File: src/rtl/sd_wb_slave_ctrl.sv
// Wishbone slave controller for the SD host: decodes bus accesses to config regs, engine starts and data FIFO.
// Latency: regs/FIFO write/errors answer 1 cycle after decode, FIFO read 2 cycles, exec accesses after engine done/timeout.
// Backpressure: one ack or error per strobe; strobe must drop for a cycle before the next access is decoded.
module sd_wb_slave_ctrl #(
  parameter int TIMEOUT_CYCLES = 1024,
  parameter int REG_W          = 32
) (
  input  logic                  wb_clock,
  input  logic                  reset,
  input  logic                  strobe_i,
  input  logic                  we_i,
  input  logic [4:0]            adr_i,
  input  logic [127:0]          wb_data_i,
  output logic [127:0]          wb_data_o,
  output logic                  ack_o,
  output logic                  error_o,
  output logic [16*REG_W-1:0]   cfg_regs_o,
  output logic                  cmd_start_o,
  input  logic                  cmd_done_i,
  output logic                  data_start_o,
  input  logic                  data_done_i,
  output logic                  fifo_wr_en_o,
  output logic [127:0]          fifo_wr_data_o,
  input  logic                  fifo_full_i,
  output logic                  fifo_rd_en_o,
  input  logic [127:0]          fifo_rd_data_i,
  input  logic                  fifo_empty_i
);

  localparam logic [15:0] CNT_LAST = 16'(TIMEOUT_CYCLES - 1);

  typedef enum logic [2:0] {IDLE, CMD_WAIT, DATA_WAIT, FIFO_RD, RESP, HOLD} state_t;

  state_t           state_q, state_d;
  logic             resp_err_q, resp_err_d;
  logic             cmd_start_d, data_start_d, fifo_wr_d, fifo_rd_d;
  logic [15:0]      cnt_q;
  logic             cmd_done_flag_q, cmd_to_flag_q;
  logic             data_done_flag_q, data_to_flag_q;
  logic [REG_W-1:0] regs_q [16];
  logic             decode;

  // An access is decoded only from IDLE, so a held strobe cannot retrigger.
  assign decode  = (state_q == IDLE) && strobe_i;
  assign ack_o   = (state_q == RESP) && !resp_err_q;
  assign error_o = (state_q == RESP) && resp_err_q;

  // Flatten the register file onto the config bus.
  always_comb begin
    cfg_regs_o = '0;
    for (int k = 0; k < 16; k++) begin
      cfg_regs_o[k*REG_W +: REG_W] = regs_q[k];
    end
  end

  // Next-state logic and single-cycle pulse requests.
  always_comb begin
    state_d      = state_q;
    resp_err_d   = resp_err_q;
    cmd_start_d  = 1'b0;
    data_start_d = 1'b0;
    fifo_wr_d    = 1'b0;
    fifo_rd_d    = 1'b0;
    case (state_q)
      IDLE: begin
        if (strobe_i) begin
          state_d    = RESP;
          resp_err_d = 1'b1;
          if (!adr_i[4]) begin
            resp_err_d = 1'b0;
          end else begin
            case (adr_i)
              5'd16: begin
                if (we_i) begin
                  cmd_start_d = 1'b1;
                  state_d     = CMD_WAIT;
                end else begin
                  resp_err_d = 1'b0;
                end
              end
              5'd19: begin
                if (we_i) begin
                  data_start_d = 1'b1;
                  state_d      = DATA_WAIT;
                end else begin
                  resp_err_d = 1'b0;
                end
              end
              5'd17: begin
                if (we_i && !fifo_full_i) begin
                  fifo_wr_d  = 1'b1;
                  resp_err_d = 1'b0;
                end
              end
              5'd18: begin
                if (!we_i && !fifo_empty_i) begin
                  fifo_rd_d = 1'b1;
                  state_d   = FIFO_RD;
                end
              end
              default: ;
            endcase
          end
        end
      end
      CMD_WAIT: begin
        if (cmd_done_i) begin
          state_d    = RESP;
          resp_err_d = 1'b0;
        end else if (cnt_q == CNT_LAST) begin
          state_d    = RESP;
          resp_err_d = 1'b1;
        end
      end
      DATA_WAIT: begin
        if (data_done_i) begin
          state_d    = RESP;
          resp_err_d = 1'b0;
        end else if (cnt_q == CNT_LAST) begin
          state_d    = RESP;
          resp_err_d = 1'b1;
        end
      end
      FIFO_RD: begin
        state_d    = RESP;
        resp_err_d = 1'b0;
      end
      RESP:    state_d = HOLD;
      HOLD:    if (!strobe_i) state_d = IDLE;
      default: state_d = IDLE;
    endcase
  end

  // State register and registered one-cycle pulses.
  always_ff @(posedge wb_clock) begin
    if (reset) begin
      state_q      <= IDLE;
      resp_err_q   <= 1'b0;
      cmd_start_o  <= 1'b0;
      data_start_o <= 1'b0;
      fifo_wr_en_o <= 1'b0;
      fifo_rd_en_o <= 1'b0;
    end else begin
      state_q      <= state_d;
      resp_err_q   <= resp_err_d;
      cmd_start_o  <= cmd_start_d;
      data_start_o <= data_start_d;
      fifo_wr_en_o <= fifo_wr_d;
      fifo_rd_en_o <= fifo_rd_d;
    end
  end

  // Datapath: timeout counter, engine status flags, register file and read/write data.
  always_ff @(posedge wb_clock) begin
    if (reset) begin
      cnt_q            <= '0;
      cmd_done_flag_q  <= 1'b0;
      cmd_to_flag_q    <= 1'b0;
      data_done_flag_q <= 1'b0;
      data_to_flag_q   <= 1'b0;
      wb_data_o        <= '0;
      fifo_wr_data_o   <= '0;
      for (int k = 0; k < 16; k++) regs_q[k] <= '0;
    end else begin
      if ((state_q == CMD_WAIT || state_q == DATA_WAIT) && state_d == state_q)
        cnt_q <= cnt_q + 16'd1;
      else
        cnt_q <= '0;

      // Status of the last exec of each engine; done beats a same-cycle timeout.
      if (state_q == CMD_WAIT && state_d == RESP) begin
        cmd_done_flag_q <= cmd_done_i;
        cmd_to_flag_q   <= !cmd_done_i;
      end
      if (state_q == DATA_WAIT && state_d == RESP) begin
        data_done_flag_q <= data_done_i;
        data_to_flag_q   <= !data_done_i;
      end

      if (decode) fifo_wr_data_o <= wb_data_i;

      if (decode && we_i && !adr_i[4]) regs_q[adr_i[3:0]] <= wb_data_i[REG_W-1:0];

      if (decode && !we_i) begin
        if (!adr_i[4])
          wb_data_o <= {{(128-REG_W){1'b0}}, regs_q[adr_i[3:0]]};
        else if (adr_i == 5'd16)
          wb_data_o <= {126'b0, cmd_to_flag_q, cmd_done_flag_q};
        else if (adr_i == 5'd19)
          wb_data_o <= {126'b0, data_to_flag_q, data_done_flag_q};
      end else if (state_q == FIFO_RD) begin
        wb_data_o <= fifo_rd_data_i;
      end
    end
  end

endmodule

File: config.mk
export PLATFORM = ihp-sg13g2
export DESIGN_NAME = sd_wb_slave_ctrl
export DESIGN_NICKNAME = d
export VERILOG_FILES = /design/src/rtl/sd_wb_slave_ctrl.sv
export SDC_FILE = /design/constraint.sdc
export NUM_CORES = 1
export LEC_CHECK = 0
export BUFFER_PORTS_ARGS = -buffer_cell sg13g2_buf_2
export CAP_MARGIN = 10
export CORE_AREA = 22 22 388 391
export CTS_BUF_LIST = sg13g2_buf_16
export DETAILED_ROUTE_END_ITERATION = 16
export DIE_AREA = 0 0 410 413
export PLACE_DENSITY = 0.82
export SLEW_MARGIN = 25
export SYNTH_ARGS = -nofsm -noshare
export SYNTH_HDL_FRONTEND = slang
export SYNTH_SLANG_ARGS = --single-unit
File: constraint.sdc
create_clock -name wb_clock -period 1.51 [get_ports wb_clock]
set_input_delay 0.0755 -clock wb_clock [delete_from_list [all_inputs] [get_ports wb_clock]]
set_output_delay 0.0755 -clock wb_clock [all_outputs]
set_load 0.005 [all_outputs]
==> results of run 1 <==
-- repair_timing --
action                                 in CTS  in global routing
pin swaps                                   7                 24
setup buffers                               4                 13
setup endpoints to repair                 118                224
resized for setup                           8                 80
endpoints found under the hold margin     417                  5
hold buffers                              260                  5
-- worst paths after layout --
kind,to,slack (ns),from
max,wb_data_o[24],-0.05,adr_i[0]
min,resp_err_q,0.13,we_i
max reg2reg,wb_data_o[47],-0.02,state_q[1]
min reg2reg,wb_data_o[91],0.29,wb_data_o[91]
-- placed cells by master, fill, tap and decap left out, types with 8 or more instances in the layout --
cell,n
a21oi_1,257
mux2_1,15
buf_1,449
or2_1,34
dfrbpq_1,793
mux4_1,91
tiehi,796
dlygate4sd3_1,265
buf_16,135
o21ai_1,585
nand2_1,840
a221oi_1,99
and2_1,26
nand4_1,8
nor2_1,21
inv_1,42
xnor2_1,12
nor2b_1,35
nand2b_1,585
buf_4,36
buf_8,90
nor3_2,9
nand3_1,105
nand2_2,41
buf_2,1175
-- stage by stage --
stage	setup WS, ns	instances
after floorplan	0.298	4881
after global placement	-0.0829	6183
after detailed placement	-0.155	6187
after CTS	-0.0134	6581
after global routing	-0.0906	6600
final	-0.0502	6600
-- logic make-up (layout without fill, tap and decap cells) --
| kind of cell | Yosys count | after routing | share of synthesized area (%) |
|---|---|---|---|
| mux | 106 | 106 | 5.13 |
| buf+inv | 475 | 2193 | 8.65 |
| simple gates | 1736 | 1736 | 19.8 |
| flops | 796 | 796 | 53.5 |
| compound gates | 956 | 956 | 12.7 |
| xor+xnor | 16 | 16 | 0.318 |
| other cells | 1 | 797 | 0.00995 |
-- state kept, by name (all words and copies together) (netlist names), 3 cells and up --
name and cells:
regs_q 512, wb_data_o 128, cnt_q 16, state_q 3
fifo_wr_data_o 128
-- worst min-delay path, stage by stage --
cell and delay (ns):
buf_2 0.10, nor2b_1 0.07, o21ai_1 0.07, a22oi_1 0.08, nor3_1 0.05
-- cell type report --
cell class                      instances  area, um^2
Timing Repair Buffer                 2021       21200
Clock inverter                          1        10.9
Antenna cell                            1        5.44
Fill cell                            5146       34400
Inverter                               42         229
Multi-Input combinational cell       2814       27700
Clock buffer                          129        5850
Tie cell                              796        5780
Sequential cell                       796       39000
-- routing by layer --
metal	global-route usage [%]	vias to the layer above	routed length, um
Metal2	44.5	19600	116000
Metal4	3.51	162	29000
Metal1	-	18700	-
Metal3	27.7	3269	107000
Metal5	0.313	-	2200
-- power by group --
group | total (mW) | internal (mW) | switching (mW)
combinational | 4.10 | 1.87 | 2.22
clock | 19.0 | 12.4 | 6.64
sequential | 29.4 | 29.2 | 0.226
==> metrics.md, run 1 <==
| Metric | Value |
|---|---|
| Run status | `finished, violations left` |
| Failing checks | `fanout limit, setup timing` |
| WHS | `0.131 ns` |
| Crit-path max FO | `7` |
| FMAX | `641 MHz` |
| Synth area leaders | `dfrbpq_1 (53%), nand2_1 (8.4%), nand2b_1 (7.3%)` |
| Avg WL per Cell | `38.5 um` |
| Synth cell count leaders | `nand2_1 (846), dfrbpq_1 (796), nand2b_1 (585), o21ai_1 (585), a21oi_1 (262)` |
| Crit-path leading delay family | `buffers and inverters` |
| Worst setup EP type | `register` |
| Worst endpoint data arrival time | `1.78 ns` |
| Most numerous cell in the Yosys netlist | `nand2_1` |
| Worst VDD drop | `14600 uV` |
| DRC Markers | `0` |
| Worst clock skew | `0.0228 ns` |
| Largest net degree at the start of global routing | `17` |
| Number of global-route vias before repair | `39200` |
| Critical path depth | `9` |
| Min Tclk post-route | `1.56 ns` |
| Clk Latency, worst-skew pair | `0.37 ns` |
| DIE HEIGHT | `413 um` |
| Slowest CP cell | `dlygate4sd3_1` |
| Clock sinks | `796` |
| Routed wire length | `254000 um` |
| Most used cell, CP | `buf_4` |
| Hold path cells | `5` |
| Total gr overflow | `0` |
| Tapcell count | `0` |
| Die Area | `169000 um^2` |
| Vias/cell | `6.31` |
| Initial antenna violation count | `1` |
| CP Cell Sequence | `dlygate4sd3_1 -> buf_2 -> buf_4 -> buf_4 -> buf_4 -> mux4_1 -> nor2b_1 -> a221oi_1 -> a221oi_1` |
| Startpoint types | `input pin` |
| Unrepaired setup endpoints after global routing | `true` |
| Clock-pin slew on the worst setup and hold paths | `0.03 ns` |
| Clock Path Buffers | `3` |
| Post-DP HPWL | `185000 um` |
| Post-synthesis cell count | `4086` |
| Cell Pwr Density | `527 nW/um^2` |
| TritonCTS clock tree | `built` |
| Post-route cell area | `99700 um^2` |
| Leak pwr | `3050 nW` |
| Register area share after synthesis | `53.5%` |
| Max-cap violations | `0` |
| Top_reg_cell synth | `dfrbpq_1` |
| Total GRT Usage | `18.6%` |
| Final antenna-violating net count | `0` |
| Mean Syn Cell Area | `17.9 um^2` |
| Fin. Hold Viols | `0` |
| Nets | `6857` |
| Initial DRC Count | `4145` |
| Worst-case reg-to-reg path depth | `8` |
| GP Congestion | `0.620` |
| Input/output buffers | `1042` |
| Relative slew margins | `83.6%` |
| Dominant cell type by area after synthesis | `dfrbpq_1` |
| # IOs | `1043` |
| Slew @ Worst Pin | `0.411 ns` |
| Vias | `41700` |
| Worst Hold Class | `in -> reg` |
| Core footprint | `134000 um^2` |
| Setup violations, final | `24` |
| Initial Util | `54.4%` |
| Pre-antenna DRT Iters | `5` |
| Layout area overhead | `36.7%` |
| Final setup margin | `-0.0502 ns` |
| Period utilisation layout | `103%` |
| Mapped Area | `73000 um^2` |
| Setup TNS | `-0.453 ns` |
| Row cnt | `97` |
| Pins over their fanout limit | `1` |
| Buffers & Inverters on Critical Path | `5` |
| Synthesis-stage register bit count | `796` |
| Num CTS Buffers | `117` |
| Clock root buffer | `buf_16` |
| Yosys Warn Count | `1` |
| Max Transition Viols Final | `0` |
| Pwr Total | `52.5 mW` |
| Global-route wire length before repair | `349000 um` |
| Die width | `410 um` |
| Count of cell types in the netlist | `36` |
| Htree depth | `4` |
| Layout cell share with drive strength beyond 1 | `22.8%` |
| Critical path class | `in -> reg` |
| WP data required | `1.73 ns` |
| CP peak stage delay | `0.37 ns` |
| Final Util | `74.4%` |
| Share of the synthesized area in the top cell type | `53.5%` |
| DP Area | `89000 um^2` |
(Power assumes the default switching activity.)
==> inputs of run 2 (changes only) <==
REMOVE_ABC_BUFFERS = 1   (was not set)
==> metrics.md, run 2 (synthesis gave the netlist of run 1 again) <==
| Metric | Value |
|---|---|
| Net Sw Frac | `17.9% (+0.56 points)` |
| Die Area | `169000 um^2 (unchanged)` |
| Setup TNS | `-1.38 ns (-0.926 ns)` |
| Worst endpoint data arrival time | `1.82 ns (+0.04 ns)` |
| Fillers | `5036 (-2.1%)` |
| Multi-input combinational cell area | `27800 um^2 (+0.20%)` |
| Worst Hold End | `wb_data_o[26]` |
| Switching power | `9.47 mW (+4.1%)` |
| Routed wire length | `268000 um (+5.3%)` |
| DIE HEIGHT | `413 um (unchanged)` |
| Total GRT Usage | `18.8% (+0.30 points)` |
| Clock root buffer | `buf_16` |
| Worst clock skew | `0.0126 ns (-0.0102 ns)` |
| Final Util | `75.0% (+0.61 points)` |
| Failing checks | `fanout limit, setup timing` |
| Core footprint | `134000 um^2 (unchanged)` |
| Highest-count cells in the layout ignoring fill and taps | `buf_2 (1168), nand2_1 (838), tiehi (796), dfrbpq_1 (793)` |
| Layout area overhead | `37.8%` |
| Post-DP HPWL | `187000 um (+0.88%)` |
| Critical path class | `in -> reg` |
| Max-cap violations | `0 (unchanged)` |
| Worst VDD drop | `26500 uV (+82%)` |
| GP Congestion | `0.640 (+3.1%)` |
| Vias | `42900 (+3.0%)` |
| Total gr overflow | `0 (unchanged)` |
| Startpoint types | `input pin` |
| Min Tclk post-route | `1.61 ns (+0.0495 ns)` |
| Global-route wire length before repair | `354000 um (+1.3%)` |
| Cell Count, Final, Fillers Out | `6587 (-0.20%)` |
| Metal2 wire length | `120000 um (+3.1%)` |
| Initial Util | `54.4% (unchanged)` |
| Clock-pin slew on the worst setup and hold paths | `0.03 ns (about the same)` |
| Htree depth | `4 (unchanged)` |
| Reg-to-reg slack, setup | `-0.04 ns (-0.02 ns)` |
| Metal4 wire length | `35700 um (+23%)` |
| Row cnt | `97 (unchanged)` |
| Sequential cell area | `39000 um^2 (unchanged)` |
| Tapcell count | `0 (unchanged)` |
| Max Transition Viols Final | `0 (unchanged)` |
| Relative slew margins | `85.1% (+1.4 points)` |
| Clock share of power | `36.5% (+0.3 points)` |
| Internal Power | `43.5 mW (+0.19%)` |
| Initial antenna violation count | `1 (unchanged)` |
| Hold Crit Start | `fifo_rd_data_i[26]` |
| FMAX | `621 MHz (-3.1%)` |
| Layout cell share with drive strength beyond 1 | `24.0% (+1.2 points)` |
| Worst Hold Class | `in -> reg` |
| Placed cell count | `6172 (-0.24%)` |
| WP data required | `1.72 ns (about the same)` |
| Cell Pwr Density | `527 nW/um^2 (about the same)` |
| Max reg flops | `512 (unchanged)` |
| Vias/cell | `6.52 (+3.2%)` |
| Crit-path max FO | `8 (+1)` |
| Number of global-route vias before repair | `38800 (-0.92%)` |
| DRC Markers | `0 (unchanged)` |
| Slew @ Worst Pin | `0.375 ns (-0.0361 ns)` |
| TritonCTS clock tree | `built` |
| Num CTS Buffers | `117 (unchanged)` |
| Clock Path Buffers | `3 (unchanged)` |
| R2r endpoint | `wb_data_o[116]` |
| Clk Latency, worst-skew pair | `0.36 ns (about the same)` |
| Run status | `finished, violations left` |
| Leading cell type in the layout, fill and taps excluded | `buf_2` |
| Gate power share | `8.0% (+0.2 points)` |
| Input/output buffers | `1042 (unchanged)` |
| Nets | `6844 (-0.19%)` |
| Final antenna-violating net count | `0 (unchanged)` |
| Leak pwr | `3040 nW (-0.15%)` |
| Avg WL per Cell | `40.6 um (+5.5%)` |
| Fin. Hold Viols | `0 (unchanged)` |
| Worst-case reg-to-reg path depth | `10 (+2)` |
| Pre-antenna DRT Iters | `7 (+2)` |
| Sequential Power Share | `55.5% (-0.5 points)` |
| Clock sinks | `796 (unchanged)` |
| Final setup margin | `-0.0997 ns (-0.0495 ns)` |
| # IOs | `1043 (unchanged)` |
| Setup violations, final | `45 (+88%)` |
| Pwr Total | `53.0 mW (+0.87%)` |
| Pins over their fanout limit | `1 (unchanged)` |
| Hold path cells | `3 (-2)` |
| Worst setup EP type | `register` |
| Initial DRC Count | `5225 (+26%)` |
| Metal3 routed WL | `111000 um (+3.4%)` |
| RR Startpoint | `state_q[0]` |
| Period utilisation layout | `107% (+3.3 points)` |
| Unrepaired setup endpoints after global routing | `true` |
| Die width | `410 um (unchanged)` |
| Top reg by flops | `regs_q` |
| Largest net degree at the start of global routing | `17 (unchanged)` |
| Biggest regs | `regs_q: 512 flops, fifo_wr_data_o: 128 flops, wb_data_o: 128 flops` |
[run 2: critical path: stages]
cell and delay, ns:
dlygate4sd3_1 0.36, buf_2 0.14, buf_8 0.12, buf_1 0.17
buf_2 0.19, buf_1 0.17, buf_1 0.23, buf_1 0.23
a21oi_1 0.13
[run 2: power by group through the flow]
| stage | registers, mW | logic (mW) | clock network [mW] |
|---|---|---|---|
| after floorplan | 29.5 | 1.43 | 0 |
| after global placement | 29.6 | 3.30 | 0 |
| after detailed placement | 29.6 | 3.37 | 0 |
| after CTS | 29.4 | 3.83 | 18.8 |
| after global routing | 29.4 | 4.45 | 19.8 |
| final | 29.4 | 4.26 | 19.3 |
[run 2: cell type report]
class / instances / area share (%)
Sequential cell: 796 / 38.8
Clock buffer: 129 / 5.82
Antenna cell: 1 / 0.00541
Multi-Input combinational cell: 2814 / 27.6
Inverter: 42 / 0.227
Clock inverter: 1 / 0.0108
Tie cell: 796 / 5.75
Timing Repair Buffer: 2008 / 21.8
[run 2: worst max path at each step]
stage | cells past startpoint | startpoint | slack [ns] | endpoint
5_1_grt | 9 | state_q[0] | -0.09 | wb_data_o[112]
2_1_floorplan | 5 | state_q[2] | -2.19 | state_q[1]
3_3_place_gp | 9 | reset | -0.18 | regs_q[10][31]
6_report | 9 | reset | -0.1 | fifo_wr_data_o[18]
3_5_place_dp | 8 | state_q[0] | -0.15 | regs_q[10][31]
4_1_cts | 8 | state_q[0] | 0.01 | wb_data_o[26]
[run 2: timing repair]
item                                    in CTS  in global routing
endpoints found under the hold margin      387                  1
pin swaps                                    7                 44
hold buffers                               260                  1
endpoints found under the setup margin     127                403
setup buffers                                5                 18
gates resized for setup                     17                158
[run 2: metrics by stage]
step / cell area, um^2 / hold WS [ns] / setup WS, ns
after global placement: 89300 / 0.246 / -0.184
after CTS: 99500 / 0.00735 / 0.0111
after detailed placement: 89300 / 0.251 / -0.154
after global routing: 101000 / -0.0105 / -0.0929
final: 101000 / 0.0566 / -0.0997
after floorplan: 72600 / 0.128 / -2.19
[run 2: layer usage]
metal | up-vias | part of all wire [%] | track usage, %
Metal5 | - | 0.64 | 0.0746
Metal4 | 188 | 13 | 3.90
Metal3 | 3783 | 41 | 28.1
Metal2 | 20300 | 45 | 45.3
Metal1 | 18700 | - | -
